`config.mk`:
```
export PLATFORM = ihp-sg13g2
export DESIGN_NAME = rect_flip_sched_flat
export DESIGN_NICKNAME = d
export VERILOG_FILES = /design/src/rtl/rect_pkg.sv /design/src/rtl/rect_flip_sched_if.sv /design/src/rtl/rect_cmd_fifo.sv /design/src/rtl/rect_flip_sched.sv /design/src/flat_wrapper.sv
export SDC_FILE = /design/constraint.sdc
export NUM_CORES = 1
export LEC_CHECK = 0
export ABC_AREA = 1
export BUFFER_PORTS_ARGS = -buffer_cell sg13g2_buf_2
export CAP_MARGIN = 5
export CORE_ASPECT_RATIO = 1.4
export CORE_MARGIN = 20
export CORE_UTILIZATION = 45
export CTS_CLUSTER_SIZE = 6
export DETAILED_ROUTE_END_ITERATION = 10
export GPL_TIMING_DRIVEN = 1
export PLACE_DENSITY_LB_ADDON = 0.05
export SYNTH_ARGS = -nofsm -noshare
export SYNTH_HDL_FRONTEND = slang
export SYNTH_SLANG_ARGS = --single-unit
```
`constraint.sdc`:
```
create_clock -name clk -period 2.7 [get_ports clk]
set_input_delay 0.54 -clock clk [delete_from_list [all_inputs] [get_ports clk]]
set_output_delay 0.54 -clock clk [all_outputs]
set_load 0.1 [all_outputs]
```
`src/rtl/rect_pkg.sv`:
```
// rect_pkg: shared widths, command/state types and bit mapping for the rectangle-flip sequencer.
package rect_pkg;
    localparam int MAT_W = 16;
    localparam int IDX_W = 2;
    localparam int CNT_W = 8;
    typedef struct packed {
        logic [IDX_W-1:0] r1;
        logic [IDX_W-1:0] r2;
        logic [IDX_W-1:0] c1;
        logic [IDX_W-1:0] c2;
        logic             last;
    } rect_cmd_t;
    typedef enum logic [1:0] {IDLE, RUN, DONE} sched_state_e;
    // Column-major with (0,0) at the MSB; {c,r} is c*ROWS+r for the 4x4 matrix
    function automatic logic [3:0] bit_index(input logic [IDX_W-1:0] r, input logic [IDX_W-1:0] c);
        return 4'(MAT_W - 1) - {c, r};
    endfunction
endpackage

```
`src/rtl/rect_flip_sched_if.sv`:
```
// rect_flip_sched_if: load, command and result handshakes of the rectangle-flip sequencer.
interface rect_flip_sched_if;
    import rect_pkg::*;
    logic             load_valid, load_ready;
    logic [MAT_W-1:0] load_matrix;
    logic             cmd_valid, cmd_ready, cmd_last;
    logic [IDX_W-1:0] cmd_r1, cmd_r2, cmd_c1, cmd_c2;
    logic             res_valid, res_ready;
    logic [MAT_W-1:0] res_matrix;
    logic [CNT_W-1:0] res_applied, res_rejected;
    logic             busy;
    modport master (
        output load_valid, load_matrix, cmd_valid, cmd_r1, cmd_r2, cmd_c1, cmd_c2, cmd_last, res_ready,
        input  load_ready, cmd_ready, res_valid, res_matrix, res_applied, res_rejected, busy
    );
    modport slave (
        input  load_valid, load_matrix, cmd_valid, cmd_r1, cmd_r2, cmd_c1, cmd_c2, cmd_last, res_ready,
        output load_ready, cmd_ready, res_valid, res_matrix, res_applied, res_rejected, busy
    );
endinterface

```
`src/rtl/rect_cmd_fifo.sv`:
```
// rect_cmd_fifo: synchronous command FIFO with registered full/empty and same-cycle push/pop.
module rect_cmd_fifo import rect_pkg::*; #(
    parameter int DEPTH = 4
) (
    input  logic      clk,
    input  logic      rst_n,
    input  logic      clr,
    input  logic      push,
    input  logic      pop,
    input  rect_cmd_t din,
    output rect_cmd_t dout,
    output logic      full,
    output logic      empty
);
    localparam int AW = $clog2(DEPTH);
    typedef logic [AW:0] ptr_t;
    rect_cmd_t mem [DEPTH];
    ptr_t wr, rd, wr_nx, rd_nx;
    logic do_push, do_pop;
    assign do_push = push && !full;
    assign do_pop  = pop && !empty;
    assign wr_nx   = wr + ptr_t'(do_push);
    assign rd_nx   = rd + ptr_t'(do_pop);
    assign dout    = mem[rd[AW-1:0]];
    always_ff @(posedge clk) begin
        if (!rst_n || clr) begin
            wr    <= '0;
            rd    <= '0;
            full  <= 1'b0;
            empty <= 1'b1;
        end else begin
            wr    <= wr_nx;
            rd    <= rd_nx;
            full  <= wr_nx == {~rd_nx[AW], rd_nx[AW-1:0]};
            empty <= wr_nx == rd_nx;
        end
    end
    always_ff @(posedge clk) begin
        if (do_push) mem[wr[AW-1:0]] <= din;
    end
endmodule

```
`src/rtl/rect_flip_sched.sv`:
```
// rect_flip_sched: loads a 4x4 bit matrix, applies queued rectangle flips one per cycle,
// and returns the final matrix with applied/rejected counts.
module rect_flip_sched import rect_pkg::*; #(
    parameter int ROWS       = 4,
    parameter int COLS       = 4,
    parameter int FIFO_DEPTH = 4
) (
    input logic             clk,
    input logic             rst_n,
    rect_flip_sched_if.slave bus
);
    if (ROWS * COLS != MAT_W) begin : g_bad_shape
        $error("rect_flip_sched: ROWS*COLS must equal 16");
    end
    sched_state_e     state, state_nx;
    logic [MAT_W-1:0] matrix, mask;
    logic [CNT_W-1:0] applied, rejected;
    logic             last_seen, full, empty, load, push, pop, degen;
    rect_cmd_t        head, cmd_in;
    assign cmd_in = '{r1: bus.cmd_r1, r2: bus.cmd_r2, c1: bus.cmd_c1, c2: bus.cmd_c2, last: bus.cmd_last};
    assign degen  = head.r1 == head.r2 || head.c1 == head.c2;
    // OR of the four corners; a degenerate rectangle would alias corners, but it is never applied
    assign mask = (MAT_W'(1) << bit_index(head.r1, head.c1)) | (MAT_W'(1) << bit_index(head.r1, head.c2))
                | (MAT_W'(1) << bit_index(head.r2, head.c1)) | (MAT_W'(1) << bit_index(head.r2, head.c2));
    assign bus.res_matrix   = matrix;
    assign bus.res_applied  = applied;
    assign bus.res_rejected = rejected;
    rect_cmd_fifo #(.DEPTH(FIFO_DEPTH)) u_fifo (
        .clk(clk), .rst_n(rst_n), .clr(load), .push(push), .pop(pop),
        .din(cmd_in), .dout(head), .full(full), .empty(empty)
    );
    always_comb begin
        state_nx       = state;
        bus.load_ready = 1'b0;
        bus.cmd_ready  = 1'b0;
        bus.res_valid  = 1'b0;
        bus.busy       = 1'b0;
        load           = 1'b0;
        pop            = 1'b0;
        case (state)
            IDLE: begin
                bus.load_ready = 1'b1;
                load           = bus.load_valid;
                state_nx       = load ? RUN : IDLE;
            end
            RUN: begin
                bus.busy      = 1'b1;
                bus.cmd_ready = !full && !last_seen;
                pop           = !empty;
                state_nx      = pop && head.last ? DONE : RUN;
            end
            default: begin
                bus.busy      = 1'b1;
                bus.res_valid = 1'b1;
                state_nx      = bus.res_ready ? IDLE : DONE;
            end
        endcase
    end
    assign push = bus.cmd_valid && bus.cmd_ready;
    always_ff @(posedge clk) begin
        if (!rst_n) begin
            state     <= IDLE;
            matrix    <= '0;
            applied   <= '0;
            rejected  <= '0;
            last_seen <= 1'b0;
        end else begin
            state <= state_nx;
            if (load) begin
                matrix    <= bus.load_matrix;
                applied   <= '0;
                rejected  <= '0;
                last_seen <= 1'b0;
            end else begin
                if (push && bus.cmd_last) last_seen <= 1'b1;
                if (pop && degen && ~&rejected) rejected <= rejected + CNT_W'(1);
                if (pop && !degen) begin
                    matrix <= matrix ^ mask;
                    if (~&applied) applied <= applied + CNT_W'(1);
                end
            end
        end
    end
endmodule

```
`src/flat_wrapper.sv`:
```
// flat-port wrapper written by rule: the top's interface ports become plain ports
module rect_flip_sched_flat import rect_pkg::*;
#(
    parameter int ROWS       = 4,
    parameter int COLS       = 4,
    parameter int FIFO_DEPTH = 4
)
  (clk, rst_n, bus_load_valid, bus_load_matrix, bus_cmd_valid, bus_cmd_r1, bus_cmd_r2, bus_cmd_c1, bus_cmd_c2, bus_cmd_last, bus_res_ready, bus_load_ready, bus_cmd_ready, bus_res_valid, bus_res_matrix, bus_res_applied, bus_res_rejected, bus_busy);
  rect_flip_sched_if bus_i ();
  input logic clk;
  input logic rst_n;
  input wire logic [$bits(bus_i.load_valid)-1:0] bus_load_valid;
  input wire logic [$bits(bus_i.load_matrix)-1:0] bus_load_matrix;
  input wire logic [$bits(bus_i.cmd_valid)-1:0] bus_cmd_valid;
  input wire logic [$bits(bus_i.cmd_r1)-1:0] bus_cmd_r1;
  input wire logic [$bits(bus_i.cmd_r2)-1:0] bus_cmd_r2;
  input wire logic [$bits(bus_i.cmd_c1)-1:0] bus_cmd_c1;
  input wire logic [$bits(bus_i.cmd_c2)-1:0] bus_cmd_c2;
  input wire logic [$bits(bus_i.cmd_last)-1:0] bus_cmd_last;
  input wire logic [$bits(bus_i.res_ready)-1:0] bus_res_ready;
  output wire logic [$bits(bus_i.load_ready)-1:0] bus_load_ready;
  output wire logic [$bits(bus_i.cmd_ready)-1:0] bus_cmd_ready;
  output wire logic [$bits(bus_i.res_valid)-1:0] bus_res_valid;
  output wire logic [$bits(bus_i.res_matrix)-1:0] bus_res_matrix;
  output wire logic [$bits(bus_i.res_applied)-1:0] bus_res_applied;
  output wire logic [$bits(bus_i.res_rejected)-1:0] bus_res_rejected;
  output wire logic [$bits(bus_i.busy)-1:0] bus_busy;
  assign bus_i.load_valid = bus_load_valid;
  assign bus_i.load_matrix = bus_load_matrix;
  assign bus_i.cmd_valid = bus_cmd_valid;
  assign bus_i.cmd_r1 = bus_cmd_r1;
  assign bus_i.cmd_r2 = bus_cmd_r2;
  assign bus_i.cmd_c1 = bus_cmd_c1;
  assign bus_i.cmd_c2 = bus_cmd_c2;
  assign bus_i.cmd_last = bus_cmd_last;
  assign bus_i.res_ready = bus_res_ready;
  assign bus_load_ready = bus_i.load_ready;
  assign bus_cmd_ready = bus_i.cmd_ready;
  assign bus_res_valid = bus_i.res_valid;
  assign bus_res_matrix = bus_i.res_matrix;
  assign bus_res_applied = bus_i.res_applied;
  assign bus_res_rejected = bus_i.res_rejected;
  assign bus_busy = bus_i.busy;
  rect_flip_sched #(.ROWS(ROWS), .COLS(COLS), .FIFO_DEPTH(FIFO_DEPTH)) u_core (.clk(clk), .rst_n(rst_n), .bus(bus_i));
endmodule
```
# --- Word-level counts from Yosys, hierarchy flattened ---
# Memory sizes are Yosys's and may differ from the RTL's. A register that Yosys moved wholly into a read port is not among the register bits.
# Index checks and enable logic that the tools add are counted.
word_totals:
  reg_bits: 43
  ram_bits: 36
  in_bits: 30
  out_inout_bits: 36
  wordCells: 73
  n_memories: 1
memory_table:
  columns: ["memory", "depth", "width", "rd", "rd_clocked_by_memory_dff", "write_ports", "line", "source"]
  rows:
  - ["u_core.u_fifo.mem", 4, 9, 1, 1, 1, "rect_cmd_fifo.sv:17", "rect_cmd_t mem [DEPTH];"]
classes:
  n_addsub: 8
  eq_ne: 5
  shift: 4
  mux: 15
  bitwise_logic: 7
  reduce_logical: 24
op_table:
  columns: ["op", "count"]
  rows:
  - ["left shift 1 x 4 -> 16 bit, first input constant", 4]
  - ["bitwise OR 16 bit", 3]
  - ["two-way mux 16 bit", 2]
  - ["adder 8 x 1 -> 8 bit, second input constant", 2]
  - ["AND reduction 8 bit", 2]
  - ["subtractor 4 bit, first input constant", 4]
  - ["bitwise XOR 16 bit", 1]
  - ["logical AND 1 bit", 9]
  - ["two-way mux 1 bit", 9]
  - ["adder 3 x 1 -> 3 bit", 2]
  - ["== test 3 bit", 2]
  - ["zero test 1 bit", 6]
  - ["two-way mux 2 bit", 3]
  - ["== test 2 bit", 2]
  - ["one-hot mux 2 bit (2 select lines)", 1]
  - ["OR reduction 2 bit", 2]
  - ["NOT 1 bit", 3]
  - ["== test 2 x 1 -> 1 bit, second input constant", 1]
  - ["zero test 2 bit", 1]
  - ["logical OR 1 bit", 2]
  - ["AND reduction 2 bit", 1]
  - ["nonzero test 2 bit", 1]

# --- Logic depth before layout (Yosys ltp) ---
depth:
  word_depth: 8
  mapped_depth: 14
  ltp_nobuf: 13

# --- Cells and area by module ---
# From an unflattened synthesis, not the netlist that was laid out.
unflattened:
  hier_cells: 590
  hier_area_um2: 8206.2
by_module_without_submodules:
  columns: ["mod", "n_inst", "cells_per_inst", "area_each_um2", "seq_area_each_um2"]
  rows:
  - ["rect_flip_sched", 1, 351, 4392.7, 1714.6]
  - ["rect_cmd_fifo", 1, 239, 3813.5, 2155.5]

# --- Least setup slack after synthesis ---
# OpenSTA, ideal clock, no wires.
synth_timing:
  kind: "register to output"
  from: "register u_core.state[1]"
  to: "output bus_busy"
  arrival_ns: 1.839
  t_required_ns: 2.160
  slack_ns: 0.321
  stages_incl_launch_ff: 3
  n_path_buf: 0
  cell_sequence: "dfrbpq_1 -> nor2_1 -> inv_1"
synth_between:
  elab_chain_len: 2
synth_rtl:
  columns: ["item", "line", "source"]
  rows:
  - ["from (decl)", "rect_flip_sched.sv:15", "sched_state_e state, state_nx;"]
  - ["from (signal assigned)", "rect_flip_sched.sv:68", "state <= state_nx;"]
  - ["zero test 2 bit", "rect_flip_sched.sv:40", "case (state)"]
  - ["two-way mux 1 bit", "rect_flip_sched.sv:40", null]
  - ["to (decl)", "flat_wrapper.sv:27", "output wire logic [$bits(bus_i.busy)-1:0] bus_busy;"]
# Every way passes these cells.

==> flow_summary.ini <==
[critical_path]
worst-path-buf-inv = 3
required_ns = 2.86
crit_end = u_core.bus.res_matrix[14]
timing.setup.critical_path_class = flop to flop
critPathLaunchType = flop
crit_fanout = 8
crit_path_top_delay_cell = dfrbpq_1
crit-reg2reg-capture = u_core.bus.res_matrix[14]
timing.critical_path.depth = 12
worstReg2RegStart = u_core.u_fifo.rd[0]
critical_path.top_delay_family = simple AND/OR/NAND/NOR gates
crit_path_cell_trace = buf_1, buf_1, nand2_1, nand3_1, nand2_1, xnor2_1, nand2_2, nand3_1, buf_1, a21oi_1, nand2_1, a21oi_1
largest_stage_delay_on_the_critical_path_ns = 0.32
critPathCaptureType = flop
crit_arrival_ns = 2.16
timing.reg2reg.worst_path_depth = 12
startpoint = u_core.u_fifo.rd[0]
r2r_setup_slack_ns = 0.71

[synth]
avgSynthCellArea_um2 = 14.2
synth.yosys.seq_area_share = 0.453
postSynthRegisterBits = 79
synth_area_mm2 = 0.00854
synth.yosys.warnings = 1
gate_count_post_synth = 602
synth.distinct_cells = 30

[finish]
share_of_cells_above_drive_strength_1 = 0.159
layout_net_count = 803
area_occupied_by_multi_input_gates_mm2 = 0.00396
area_growth_pct = 20.2
layout.area.seq_mm2 = 0.00387
fillers = 1102
antenna_cells = 0
final_util = 0.557

[place]
hpwlAfterDp_um = 12700
preCtsSetupSlack_ns = 0.732
gpl_wtd_cong = 0.478
buffer_ports.inserted = 65

[sta]
timing.fmax_mhz = 501
fin_ws_ns = 0.706
timing_max_transition_violations_final = 0
final_min_period_over_clock_period = 0.739
min_period_ns = 1.99
setup_repair_after_global_routing_missed_its_margin = no
hold_viol_final = 0
tightest_slew_ns = 0.290
finalHoldWorstSlack_ns = 0.291
timing.max_slew.rel_slack = 0.884
timing.setup.tns_ns = 0
number_of_max_fanout_violations_in_the_final_report = 1
fin_worst_skew_ns = 0.0121
final_setup_violation_count = 0

[detailed_routing]
drt_drc_violations_left = 0
postRouteWirelength_um = 15800
drt-wirelength-per-cell_um = 20.5
post_drt_via_cell_ratio = 5.39
drt-pass1-iter-count = 4
ant_nets = 0
detail_route.iter0.violations = 142
route.vias.total = 4163

[pwr]
netSwitchingPower_uw = 828
power-per-cell-area_mw_per_mm2 = 351
leakage_uw = 0.549
cellInternalPower_uw = 2770
share_seq_of_total_power = 0.485
power_switching_share = 0.230
power.clock.fraction = 0.352
power.ir.vdd_worst_mv = 13.0
p_comb_frac = 0.164
fin_total_pwr_uw = 3600

[clock_tree]
sink_count_of_the_clock_tree = 79
cts.htree.levels = 4
clkSlewWorstSetupHoldPaths_ns = 0.03
cts_post_setup_buffers_inserted = 0
clock_tree_from_tritoncts = done
cts_hold_buffers = 0
ctsResizeCount = 0
worstSkewPairLatency_ns = 0.30
ctsLongestPathBuffers = 2
cts_root_buffer = buf_8
cts_buffers = 17

[die]
tapCellCount = 0
die_area_mm2 = 0.0318
die_y_um = 203
row_count = 42
initial_utilization = 0.463
die_x_um = 156
design.core.area_mm2 = 0.0184
pin_count = 66

[global_route]
largest_net_degree_at_the_start_of_global_routing = 17
first_global_vias = 4135
grt_util_all_layers = 0.0689
first_pass_grt_wire_length_um = 25300
grt.overflow.total = 0
grt_antenna_before_repair = 0

[min_path]
hold_path_origin = u_core.u_fifo.mem[1][7]
hold_path_class = flop to flop

[status]
status = finished with violations
violations = fanout limit

[job]
cap_viol_max_count = 0
==> Yosys cell counts <==
| cell | number | area [µm²] |
|---|---|---|
| buf_2 | 3 | 27.2 |
| nor2b_1 | 10 | 90.7 |
| nor3_2 | 3 | 49.0 |
| xnor2_1 | 9 | 131 |
| buf_4 | 4 | 58.1 |
| o21ai_1 | 48 | 435 |
| a21oi_1 | 50 | 454 |
| nor3_1 | 6 | 54.4 |
| buf_8 | 6 | 142 |
| xor2_1 | 6 | 87.1 |
| inv_2 | 1 | 7.26 |
| nand3_1 | 79 | 717 |
| inv_1 | 39 | 212 |
| buf_1 | 12 | 87.1 |
| nor2_1 | 44 | 319 |
| dfrbpq_1 | 79 | 3870 |
| tiehi | 1 | 7.26 |
| buf_16 | 3 | 136 |
| inv_8 | 1 | 18.1 |
| nand2_2 | 24 | 261 |
| nor2_2 | 5 | 54.4 |
| and2_1 | 2 | 18.1 |
| a21o_1 | 1 | 12.7 |
| and3_1 | 1 | 12.7 |
| nor2b_2 | 3 | 38.1 |
| a21oi_2 | 3 | 43.5 |
| nand2_1 | 137 | 994 |
| inv_4 | 1 | 10.9 |
| nand2b_1 | 20 | 181 |
| nor4_1 | 1 | 10.9 |
==> registers in the layout, indices dropped and copies added, names as in the netlist <==
register / flops
u_core.u_fifo.rd: 3
u_core.bus.res_applied: 8
u_core.bus.res_matrix: 16
u_core.u_fifo.wr: 3
u_core.last_seen: 1
u_core.u_fifo.full: 1
u_core.state: 2
u_core.u_fifo.empty: 1
u_core.u_fifo.mem: 36
u_core.bus.res_rejected: 8
==> layer usage <==
layer   share of wire  routed length (µm)  vias to the layer above  track usage
Metal3           0.42                6590                       61        0.104
Metal1              -                   -                     2279            -
Metal5        0.00032                   5                        -            0
Metal4          0.019                 294                        3            0
Metal2           0.57                8950                     1820        0.180
==> how the worst min path moves through the flow <==
| stage | slack (ns) | depth (start not counted) | end |
|---|---|---|---|
| after floorplan | 0.27 | 2 | u_core.u_fifo.mem[3][7] |
| after global placement | 0.28 | 2 | u_core.u_fifo.mem[1][8] |
| after detailed placement | 0.28 | 2 | u_core.u_fifo.mem[1][7] |
| after CTS | 0.29 | 2 | u_core.u_fifo.mem[1][7] |
| after global routing | 0.30 | 2 | u_core.u_fifo.mem[1][7] |
| final | 0.29 | 2 | u_core.u_fifo.mem[1][7] |
==> layout by cell type (no fill, tap or decap), types with 6 or more instances in the layout <==
cell / count
nand2_1: 137
nand3_1: 79
dfrbpq_1: 79
tiehi: 79
buf_2: 65
a21oi_1: 50
o21ai_1: 48
nor2_1: 44
inv_1: 40
buf_1: 37
nand2_2: 24
nand2b_1: 20
buf_16: 16
nor2b_1: 10
xnor2_1: 9
xor2_1: 6
nor3_1: 6
==> layout make-up <==
| cell class | count | share of cell area |
|---|---|---|
| clock buffers | 17 | 0.0730 |
| clock inverters | 1 | 0.000530 |
| inverters | 42 | 0.0242 |
| repair buffers | 102 | 0.0836 |
| multi-input cells | 452 | 0.386 |
| tie cells | 79 | 0.0558 |
| flip-flops and latches | 79 | 0.377 |
==> cell families (layout without fill, tap and decap cells) <==
kind of cell	Yosys count	count (layout)	share of synthesized area
AND/OR/NAND/NOR	335	335	0.328
flip-flops	79	79	0.453
XOR/XNOR	15	15	0.0255
other	1	79	0.000850
buffers and inverters	70	162	0.0818
AO/OA/AOI/OAI	102	102	0.111
==> power groups by stage <==
stage               clock network [µW]  logic, µW  registers [µW]
floorplan                            0        405            1830
global placement                     0        576            1760
detailed placement                   0        586            1760
CTS                               1290        587            1750
global route                      1340        651            1750
finish                            1270        590            1750
==> worst reg2reg max path, delay by kind of cell, from the launching register on <==
kind | cells | stage delay, ns
buffers and inverters | 3 | 0.61
AO/OA/AOI/OAI | 2 | 0.19
flip-flops | 1 | 0.32
AND/OR/NAND/NOR | 6 | 0.61
XOR/XNOR | 1 | 0.13
==> per-stage QoR <==
stage | instances | instance area, µm²
after detailed placement | 754 | 9510
after CTS | 772 | 10300
after global routing | 772 | 10300
final | 772 | 10300
after floorplan | 680 | 9110
after global placement | 754 | 9510
(Power assumes the default switching activity.)
